## config.mk

```make
export PLATFORM = asap7
export DESIGN_NAME = prog_counter
export DESIGN_NICKNAME = d
export VERILOG_FILES = /design/src/rtl/prog_counter.sv
export SDC_FILE = /design/constraint.sdc
export NUM_CORES = 1
export LEC_CHECK = 0
export BUFFER_PORTS_ARGS = -buffer_cell BUFx2_ASAP7_75t_R
export CAP_MARGIN = 15
export CORE_ASPECT_RATIO = 0.75
export CORE_UTILIZATION = 47
export CORNER = WC
export DETAILED_ROUTE_END_ITERATION = 12
export GPL_TIMING_DRIVEN = 0
export PLACE_DENSITY = 0.77
export SLEW_MARGIN = 20
export SYNTH_ARGS = -nofsm -noshare
export SYNTH_HDL_FRONTEND = slang
export SYNTH_SLANG_ARGS = --single-unit
```

## constraint.sdc

```tcl
# times in ps, capacitances in fF
create_clock -name CLK -period 460 [get_ports CLK]
set_clock_uncertainty 20 [all_clocks]
set_input_delay 23 -clock CLK [delete_from_list [all_inputs] [get_ports CLK]]
set_output_delay 23 -clock CLK [all_outputs]
set_load 1 [all_outputs]
```

## src/rtl/prog_counter.sv

```systemverilog
// prog_counter: a programmable up/down counter with a prescaled tick.
//   It has an enable, a synchronous load (clamped to MAX), a one-shot halt mode,
//   a registered terminal-count pulse and a combinational compare-match flag.
// Ports:
//   CLK        rising-edge clock
//   RST_N      synchronous active-low reset
//   EN         enables the prescaler; when low, the prescaler and counter freeze
//   PRESCALE   one tick every PRESCALE+1 enabled cycles
//   DIR        1 = count up, 0 = count down
//   ONESHOT    1 = halt at terminal, 0 = wrap
//   LOAD       synchronous load strobe (beats a coincident tick)
//   LOAD_VAL   value to load, clamped to MAX
//   CMP_VAL    compare value for CMP_MATCH
//   counter    registered count
//   TC         registered one-cycle terminal-count pulse
//   CMP_MATCH  counter == CMP_VAL (combinational)
//   RUNNING    1 in RUN state, 0 in HALT state
module prog_counter #(
  parameter int WIDTH      = 4,
  parameter int MAX        = 2**WIDTH-1,
  parameter int PRESCALE_W = 4
) (
  input  logic                  CLK,
  input  logic                  RST_N,
  input  logic                  EN,
  input  logic [PRESCALE_W-1:0] PRESCALE,
  input  logic                  DIR,
  input  logic                  ONESHOT,
  input  logic                  LOAD,
  input  logic [WIDTH-1:0]      LOAD_VAL,
  input  logic [WIDTH-1:0]      CMP_VAL,
  output logic [WIDTH-1:0]      counter,
  output logic                  TC,
  output logic                  CMP_MATCH,
  output logic                  RUNNING
);

  localparam logic [WIDTH-1:0] MAX_V = WIDTH'(MAX);

  typedef enum logic {ST_RUN, ST_HALT} state_e;

  state_e                state_q, state_d;
  logic [WIDTH-1:0]      cnt_q, cnt_d;
  logic [PRESCALE_W-1:0] pre_q, pre_d;
  logic                  tc_q, tc_d;
  logic                  tick;
  logic [WIDTH-1:0]      load_cl;

  // The clamp is only built when MAX leaves some codes unused.
  // A full-range MAX would otherwise give a constant comparison.
  generate
    if (MAX < 2**WIDTH-1) begin : g_clamp
      assign load_cl = (LOAD_VAL > MAX_V) ? MAX_V : LOAD_VAL;
    end else begin : g_noclamp
      assign load_cl = LOAD_VAL;
    end
  endgenerate

  // The >= test makes a lowered PRESCALE take effect on the next enabled cycle.
  // It does not wait for the prescaler to wrap around.
  assign tick = EN && (pre_q >= PRESCALE);

  always_comb begin
    state_d = state_q;
    cnt_d   = cnt_q;
    tc_d    = 1'b0;
    pre_d   = pre_q;
    if (EN) pre_d = tick ? '0 : pre_q + PRESCALE_W'(1);

    if (LOAD) begin
      // A load overrides any coincident tick.
      // It also restarts the prescale phase.
      cnt_d   = load_cl;
      pre_d   = '0;
      state_d = ST_RUN;
    end else if (tick && state_q == ST_RUN) begin
      if (DIR) begin
        if (cnt_q == MAX_V) begin
          tc_d = 1'b1;
          if (ONESHOT) state_d = ST_HALT;
          else         cnt_d   = '0;
        end else begin
          cnt_d = cnt_q + WIDTH'(1);
        end
      end else begin
        if (cnt_q == '0) begin
          tc_d = 1'b1;
          if (ONESHOT) state_d = ST_HALT;
          else         cnt_d   = MAX_V;
        end else begin
          cnt_d = cnt_q - WIDTH'(1);
        end
      end
    end
  end

  always_ff @(posedge CLK) begin
    if (!RST_N) begin
      state_q <= ST_RUN;
      cnt_q   <= '0;
      pre_q   <= '0;
      tc_q    <= 1'b0;
    end else begin
      state_q <= state_d;
      cnt_q   <= cnt_d;
      pre_q   <= pre_d;
      tc_q    <= tc_d;
    end
  end

  assign counter   = cnt_q;
  assign TC        = tc_q;
  assign RUNNING   = (state_q == ST_RUN);
  assign CMP_MATCH = (cnt_q == CMP_VAL);

endmodule

```

==> key figures, run 1 <==
Timing
  • Final WS setup: just over 7 ps
  • # setup viols final: 0
  • Hold_ws: between 4 and 5 ps
  • Final Hold Viols: 0
  • Final max-slew violation count: 0
  • Rel. slew slack: between 60% and 70%
  • Least-Margin Pin Slew: 105 ps
  • Crit share post-route: a little over nine tenths
  • Final Critical Period: between 400 and 500 ps
  • Max Clock Freq: 2.21 GHz

Min path
  • Hold WC Path Type: in2reg
  • Hold_sp: RST_N

Setup path
  • CP startpoint: pre_q[1]
  • Critical path fanouts, max: 4
  • Reg-to-Reg Start: pre_q[1]
  • Critical Path End Type: register
  • CP Launch Type: register
  • Req. time, crit path: 500 ps
  • Type of the worst setup path: reg2reg
  • Crit path arrival time: 493 ps

Die
  • Die ar.: 47.6 um^2
  • Die W: ~7.6 um
  • Initial Utilization: 49.4%
  • I/O Pins: 25
  • Core ar.: 22.7 um^2
  • Die height: just over 6 um
  • Row Count: 15

Clocking
  • Max Root-Sink Buffers: 2
  • Clock transition at the registers of the reported paths: 31 ps
  • Total CTS buffers: 3
  • CTS tree: done
  • Clock latency on the worst-skew pair: between 50 and 60 ps
  • CTS Hold Bufs: 0
  • H-tree depth: 1
  • CTS sink count: 10
  • CTS root buf: BUFx2

Synth
  • Netlist cell types: 29
  • Largest cells by area after synthesis: DFFHQNx1 (26%), XOR2x2 (8.6%), AND3x1 (7.8%)
  • Mean Syn Cell Area: between 0.1 and 0.15 um^2
  • Syn_nets: between 100 and 150
  • Mapped Cells: about 90
  • Post-synthesis sequential area ratio: ~26%
  • Post-Syn Area: 11.2 um^2
  • Post-synth top flop: DFFHQNx1
  • Post-synth top area share: 26.0%
  • Ys Warns: 1
  • Async S/R FF share, synth: 0%
  • Synth area leader: DFFHQNx1
  • FF+latch count, synth: 10
  • Post-synth top cells: AND3x1 (10), DFFHQNx1 (10), INVx1 (9)

Global routing
  • Number of global-route vias before repair: 990
  • Total gr overflow: 0
  • First-pass GRT wire length: 402 um
  • Largest net degree at the start of global routing: 11
  • GRT Total Usage: a little under 7%

Power and ir drop
  • Power per cell area: between 3000 and 4000 nW/um^2
  • Worst vdd rail ir drop: 2.26 mV
  • Pleak: around 180 nW
  • Power, Total: approximately 53 uW

Final layout
  • Ant. Diodes: 0
  • Final core occ: 64.7%
  • Area grow syn2layout: 31.0%
  • # nets final: around 150
  • Share of layout cells above drive strength 1: a little over half

Flow run
  • Max-cap viol count: 0

Route
  • DR iter-0 viols: 5
  • DR WL/cell: approximately 1.5 um
  • DRT Pass-1 Iters: 3
  • Via density: between 6 and 7
  • Detailed Route WL: around 230 um
  • Via count: 948
  • Routed Antenna Nets: 0
  • Number of remaining DRC errors: 0

Place
  • RePlAce Congestion: ~0.47
  • Post-DP HPWL: between 150 and 200 um
  • Port bufs: 23
  • Place WS: -14.2 ps

Outcome
  • Outcome: complete, no violations
-- cell usage in the layout (no fill, tap or decap), types with 2 or more instances in the layout --
master,Yosys,layout
BUFx2,2,36
DFFHQNx1,10,10
AND3x1,10,10
INVx1,9,9
AND2x2,8,8
XOR2x2,6,6
OA21x2,6,6
AND4x1,5,5
NOR2x1,5,5
OAI21x1,3,3
OR3x1,3,3
OA211x2,2,2
XNOR2x1,2,2
OR5x1,2,2
OR2x2,2,2
XNOR2x2,2,2
NAND2x1,2,2
-- state kept, by name, summed over array words and instances (netlist names) --
name / cells
counter: 4
pre_q: 4
TC: 1
state_q: 1
-- power breakdown --
group / leakage, nW / total (mW) / internal [mW] / switching [mW]
combinational: 153 / 0.0155 / 0.00881 / 0.00651
sequential: 26.4 / 0.0219 / 0.0212 / 0.000668
clock: 4.71 / 0.0152 / 0.00827 / 0.00690
total: 184 / 0.0525 / 0.0383 / 0.0141
-- cell families (layout without fill, tap and decap cells) --
logic type | Yosys count | after routing | synth area share, %
xor gates and xnor gates | 10 | 10 | 14.5
AOI/OAI and AO/OA | 18 | 18 | 18.8
DFF | 10 | 10 | 26.0
buffers and inverters | 13 | 48 | 7.14
and+or+nand+nor | 40 | 40 | 33.5
-- layout make-up --
type                    count  area, um^2
fillers                   140        8.03
multi-input cells          68        7.52
flip-flops and latches     10        2.92
repair buffers             31        2.26
well taps                  30       0.875
plain buffers               4       0.408
inverters                   9       0.394
clock buffers               4       0.335
-- metal layers --
layer	GRT usage, %	wire length [um]	up-vias
M1	-	-	387
M2	14.2	89	488
M3	12.9	105	55
M4	3.12	22	18
M5	2.79	15	0
M6	0	0	0
M7	0	0	-
-- stage by stage --
stage               cells  area (um^2)  TNS, ps
floorplan              91         11.2        0
global placement      144         13.8    -14.2
detailed placement    144         13.8    -14.2
CTS                   152         14.4        0
global route          156         14.7   -0.439
finish                156         14.7        0
-- final timing paths --
kind,end,slack (ps),cells after the start
max,counter[1],7,6
min,counter[2],4,2
max reg2reg,counter[1],7,6
min reg2reg,state_q,97,2
-- critical path: stages, from the launching register on --
cell and delay, ps:
DFFHQNx1 90, OA211x2 57, OR5x1 80, AO21x2 51, OR5x1 71, OA211x2 57
BUFx6f 27
-- repair_timing --
item	4_1_cts	5_1_grt
pin swaps	0	4
cloned	0	0
gates resized for setup	0	1
setup buffers	4	4
setup endpoints to repair	1	1
No activity file was read; power rests on OpenSTA's default activity.
==> run 2: changes to the inputs <==
Settings changed: CTS_CLUSTER_DIAMETER set to 15.
Clock period 460 ps to 370 ps, I/O delays scaled along.
==> key figures, run 2 (synthesis results as in run 1) <==
Clocking
  • H-tree depth: 1 (unchanged)
  • Max Root-Sink Buffers: 2 (unchanged)
  • CTS sink count: 10 (unchanged)
  • Clock latency on the worst-skew pair: 57 ps (about the same)
  • Clock transition at the registers of the reported paths: 28 ps (-3 ps)
  • CTS tree: done
  • Total CTS buffers: 3 (unchanged)
  • CTS root buf: BUFx2

Route
  • Top layer in use: M5
  • Via density: 5.98 (-1.6%)
  • Via count: 927 (-2.2%)
  • DR WL/cell: 1.54 um (+2.8%)
  • Routed Antenna Nets: 0 (unchanged)
  • M3 WL: 108 um (+2.9%)
  • DRT Pass-1 Iters: 3 (unchanged)
  • Routed wl M4: 25 um (+14%)
  • Detailed Route WL: 238 um (+2.1%)
  • Number of remaining DRC errors: 0 (unchanged)
  • DR iter-0 viols: 8 (+3)
  • Wl on M2: 93 um (+4.5%)

Power and ir drop
  • Worst vdd rail ir drop: 2.87 mV (+27%)
  • NetSw: 16.8 uW (+19%)
  • Reg power frac: 44.8% (+3.1 points)
  • Power, Total: 60.7 uW (+16%)
  • Pleak: 188 nW (+1.7%)
  • Combinational power share: 31.5% (+2.0 points)
  • Power per cell area: 4120 nW/um^2 (+15%)
  • Internal power: 43.7 uW (+14%)
  • Fraction of power spent switching nets: 27.6% (+0.84 points)
  • Clock power frac: 23.6% (-5.3 points)

Min path
  • Hold WC Path Type: in2reg

Timing
  • Crit share post-route: 113% (+14 points)
  • Rel. slew slack: 68.6% (+1.3 points)
  • Max Clock Freq: 2.40 GHz (+8.7%)
  • Final Hold Viols: 0 (unchanged)
  • # setup viols final: 10 (+10)
  • Final WS setup: -46.7 ps (-53.9 ps)
  • Final max-slew violation count: 0 (unchanged)
  • Final Critical Period: 417 ps (-36.1 ps)
  • RSZ-0062 raised after global routing: true
  • Least-Margin Pin Slew: 100 ps (-4.29 ps)
  • Post-Route Setup TNS: -327 ps (-327 ps)

Global routing
  • Largest net degree at the start of global routing: 11 (unchanged)
  • Number of global-route vias before repair: 945 (-4.5%)
  • Total gr overflow: 0 (unchanged)
  • GRT Total Usage: 6.39% (-0.35 points)
  • First-pass GRT wire length: 373 um (-7.2%)

Final layout
  • # nets final: 145 (unchanged)
  • Area grow syn2layout: 31.3%
  • Fill cells: 121 (-14%)
  • Final core occ: 64.8% (+0.13 points)
  • Ant. Diodes: 0 (unchanged)
  • Most frequent cells in the layout: BUFx2 (33), DFFHQNx1 (10), AND3x1 (10), INVx1 (9), AND2x2 (7)
  • Most common cell after layout, fill and taps aside: BUFx2
  • Share of layout cells above drive strength 1: 52.0% (-1.2 points)

Outcome
  • Failing checks: negative setup slack
  • Outcome: complete, but fails checks

Die
  • Row Count: 15 (unchanged)
  • Initial Utilization: 49.4% (unchanged)
  • Core ar.: 22.7 um^2 (unchanged)
  • Die height: 6.23 um (unchanged)
  • Die ar.: 47.6 um^2 (unchanged)
  • I/O Pins: 25 (unchanged)
  • Die W: 7.64 um (unchanged)

Flow run
  • Max-cap viol count: 0 (unchanged)

Place
  • RePlAce Congestion: 0.474 (+0.15%)
  • Port bufs: 23 (unchanged)
  • Post-DP HPWL: 181 um (-0.44%)

Setup path
  • Req. time, crit path: 393 ps (-107 ps)
  • Type of the worst setup path: reg2reg
  • CP Launch Type: register
  • Critical path fanouts, max: 4 (unchanged)
  • Crit path arrival time: 439 ps (-53 ps)
  • Critical Path End Type: register
## run 2: cell count changes in the layout (fill, tap and decap cells not counted), sizes merged
cell  change
BUF       -1
## run 2: through the flow
| step | instances | instance area (um^2) | setup WS [ps] | hold WS, ps |
|---|---|---|---|---|
| 5_1_grt | 155 | 14.7 | -54.5 | 5.08 |
| 6_report | 155 | 14.7 | -46.7 | 7.09 |
| 4_1_cts | 153 | 14.5 | -57.1 | 7.59 |
| 3_5_place_dp | 144 | 13.8 | -95.0 | 66.6 |
| 3_3_place_gp | 144 | 13.8 | -93.2 | 65.6 |
| 2_1_floorplan | 91 | 11.2 | -77.4 | 34.9 |
## run 2: power by group through the flow
stage / clock network [mW] / registers [mW] / logic [mW]
5_1_grt: 0.0155 / 0.0273 / 0.0199
6_report: 0.0143 / 0.0272 / 0.0191
2_1_floorplan: 0 / 0.0281 / 0.0135
3_3_place_gp: 0 / 0.0282 / 0.0184
4_1_cts: 0.0146 / 0.0272 / 0.0188
3_5_place_dp: 0 / 0.0282 / 0.0186
## run 2: path summary, 6_finish.rpt
path | from | end | slack [ps] | depth (start not counted)
worst min-delay path | EN | pre_q[1] | 7 | 4
worst max-delay path | pre_q[1] | counter[0] | -47 | 6
worst max register to register | pre_q[1] | counter[0] | -47 | 6
worst min register to register | state_q | state_q | 98 | 2
## run 2: critical path: stages, from the launching register on
cell and delay, ps:
DFFHQNx1 95, OA211x2 56, OR5x1 76, BUFx3 38, AOI21x1 28, AND5x1 61, OR3x1 26
## run 2: layer usage
layer	vias to the layer above	global-route usage, %
M1	387	-
M2	462	13.5
M3	59	12.1
M4	19	3.73
M5	0	1.83
M6	0	0
M7	-	0
## run 2: layout make-up
| type | instances | area (um^2) | share of cell area (%) |
|---|---|---|---|
| multi-input cells | 68 | 7.57 | 51.3 |
| repair buffers | 32 | 2.51 | 17.0 |
| inverters | 9 | 0.394 | 2.67 |
| plain buffers | 3 | 0.262 | 1.78 |
| flip-flops and latches | 10 | 2.92 | 19.8 |
| clock buffers | 3 | 0.219 | 1.48 |
| well taps | 30 | 0.875 | 5.93 |
## run 2: what timing repair did
item,4_1_cts,5_1_grt
pin swaps,4,3
resized for setup,4,1
hold buffers,1,0
endpoints found under the setup margin,6,10
setup buffers,6,2
endpoints found under the hold margin,1,0
==> run 3: changes to the inputs <==
Settings changed: CORE_UTILIZATION 47 to 49, CTS_BUF_LIST set to BUFx4_ASAP7_75t_R, GPL_ROUTABILITY_DRIVEN set to 1, PLACE_DENSITY 0.77 to 0.79.
==> key figures, run 3 (synthesis results as in run 1) <==
Route
  • Number of remaining DRC errors: 0 (unchanged)
  • DRT Pass-1 Iters: 2 (-1)
  • Routed Antenna Nets: 0 (unchanged)
  • Via count: 1002 (+8.1%)
  • M3 WL: 103 um (-4.6%)
  • DR iter-0 viols: 21 (+13)
  • Detailed Route WL: 233 um (-2.1%)
  • Wl on M2: 78 um (-16%)
  • Via density: 6.38 (+6.7%)
  • DR WL/cell: 1.48 um (-3.3%)
  • Routed wl M4: 35 um (+40%)

Die
  • Die W: 7.53 um (-1.5%)
  • Core ar.: 22.1 um^2 (-2.9%)
  • Die ar.: 46.3 um^2 (-2.9%)
  • I/O Pins: 25 (unchanged)
  • Initial Utilization: 50.8% (+1.5 points)
  • Die height: 6.15 um (-1.4%)
  • Row Count: 15 (unchanged)

Setup path
  • Critical path fanouts, max: 2 (-2)
  • Buf/Inv on CP: 0 (-1)
  • Crit path arrival time: 453 ps (+13 ps)
  • CP Launch Type: register
  • FF-to-FF path depth: 5 (-1)
  • Top delay family on crit path: compound AO/OA/AOI/OAI gates
  • CP max-delay cell: DFFHQNx1
  • CP startpoint: pre_q[0]
  • Slowest stage delay, CP: 81 ps (-13 ps)
  • Type of the worst setup path: reg2reg
  • Req. time, crit path: 415 ps (+23 ps)
  • Cell Chain, Critical Path: OA211x2, OR5x1, AO21x1, OR5x1, OA211x2
  • Reg-to-Reg Start: pre_q[0]
  • Crit. path cell count: 5 (-1)
  • Critical Path End Type: register

Global routing
  • Gr busiest metal: M2
  • First-pass GRT wire length: 381 um (+2.1%)
  • Grt M2 use: 13.0% (-0.50 points)
  • Number of global-route vias before repair: 996 (+5.4%)
  • Routing usage on M4: 3.63% (-0.10 points)
  • GRT Total Usage: 6.54% (+0.15 points)
  • Total gr overflow: 0 (unchanged)
  • GR Layer Usage M3: 12.5% (+0.30 points)
  • Largest net degree at the start of global routing: 11 (unchanged)

Min path
  • Hold_sp: DIR
  • Worst Hold Depth: 3 (-1)
  • Hold WC Path Type: in2reg

Power and ir drop
  • Power, Total: 67.6 uW (+11%)
  • Worst vdd rail ir drop: 2.21 mV (-23%)
  • Pleak: 183 nW (-2.8%)
  • Power per cell area: 4580 nW/um^2 (+11%)

Final layout
  • Share of layout cells above drive strength 1: 52.8% (+0.76 points)
  • Most frequent cells in the layout: BUFx2 (33), DFFHQNx1 (10), AND3x1 (10), INVx1 (9), AND2x2 (8)
  • Fill cells: 112 (-7.4%)
  • Most common cell after layout, fill and taps aside: BUFx2
  • Area grow syn2layout: 31.4% (about the same)
  • Ant. Diodes: 0 (unchanged)
  • # nets final: 146 (+0.69%)

Timing
  • RSZ-0062 raised after global routing: true
  • # setup viols final: 6 (-4)
  • Final max-slew violation count: 0 (unchanged)
  • Max Clock Freq: 2.46 GHz (+2.3%)
  • Final Critical Period: 407 ps (-9.45 ps)
  • Least-Margin Pin Slew: 104 ps (+3.64 ps)
  • Rel. slew slack: 67.5% (-1.1 points)
  • Post-Route Setup TNS: -160 ps (+168 ps)
  • Crit share post-route: 110% (-2.6 points)
  • Final WS setup: -37.2 ps (+9.45 ps)
  • Final Hold Viols: 0 (unchanged)

Clocking
  • Clock transition at the registers of the reported paths: 23 ps (-5 ps)
  • Max Root-Sink Buffers: 2 (unchanged)
  • H-tree depth: 1 (unchanged)
  • Total CTS buffers: 3 (unchanged)
  • CTS sink count: 10 (unchanged)
  • CTS tree: done
  • CTS root buf: BUFx4
  • Clock latency on the worst-skew pair: 69 ps (+12 ps)

Flow run
  • Max-cap viol count: 0 (unchanged)

Place
  • Post-DP HPWL: 181 um (-0.22%)
  • RePlAce Congestion: 0.464 (-2.1%)
  • Port bufs: 23 (unchanged)

Outcome
  • Failing checks: negative setup slack
  • Outcome: complete, but fails checks
## run 3: power breakdown
group / internal (mW) / switching [mW] / leakage, nW
sequential: 0.0264 / 0.000823 / 26.4
clock: 0.0119 / 0.00925 / 5.66
combinational: 0.0110 / 0.00810 / 151
total: 0.0493 / 0.0182 / 183
## run 3: metal layers
| metal | vias up | part of all wire (%) |
|---|---|---|
| M1 | 390 | - |
| M3 | 86 | 44 |
| M2 | 507 | 33 |
| M7 | - | 0 |
| M4 | 19 | 15 |
| M6 | 0 | 0 |
| M5 | 0 | 6.9 |
## run 3: path summary, 6_finish.rpt
check,end,slack (ps)
setup / recovery,counter[1],-37
hold reg to reg,state_q,104
hold / removal,TC,8
setup reg to reg,counter[1],-37
## run 3: layout make-up
type                    instances  area (um^2)  area share (%)
flip-flops and latches         10         2.92            19.8
clock buffers                   3        0.306            2.08
plain buffers                   3        0.277            1.88
inverters                       9        0.394            2.67
clock inverters                 1       0.0583           0.395
well taps                      30        0.875            5.93
repair buffers                 33         2.42            16.4
multi-input cells              68         7.51            50.9
## run 3: repair_timing
action                                  CTS  global route
gates resized for setup                   0             2
setup buffers                             6             0
hold buffers                              3             1
pin swaps                                 4             2
endpoints found under the hold margin     3             1
endpoints found under the setup margin    5             6
## run 3: worst register-to-register path: stages (launching register included)
cell      delay (ps)
DFFHQNx1          81
OA211x2           63
OR5x1             75
AO21x1            42
OR5x1             65
OA211x2           58
## run 3: stage by stage
stage | instance area [um^2] | std cells | setup WS (ps) | hold WS [ps] | util [%]
2_1_floorplan | 11.2 | 91 | -77.4 | 34.9 | -
3_3_place_gp | 13.8 | 144 | -93.8 | 65.4 | 62.4
3_5_place_dp | 13.8 | 144 | -93.6 | 66.6 | 62.4
4_1_cts | 14.7 | 156 | -36.2 | 1.79 | 66.3
5_1_grt | 14.8 | 157 | -41.9 | 7.60 | 66.8
6_report | 14.8 | 157 | -37.2 | 7.81 | 66.8
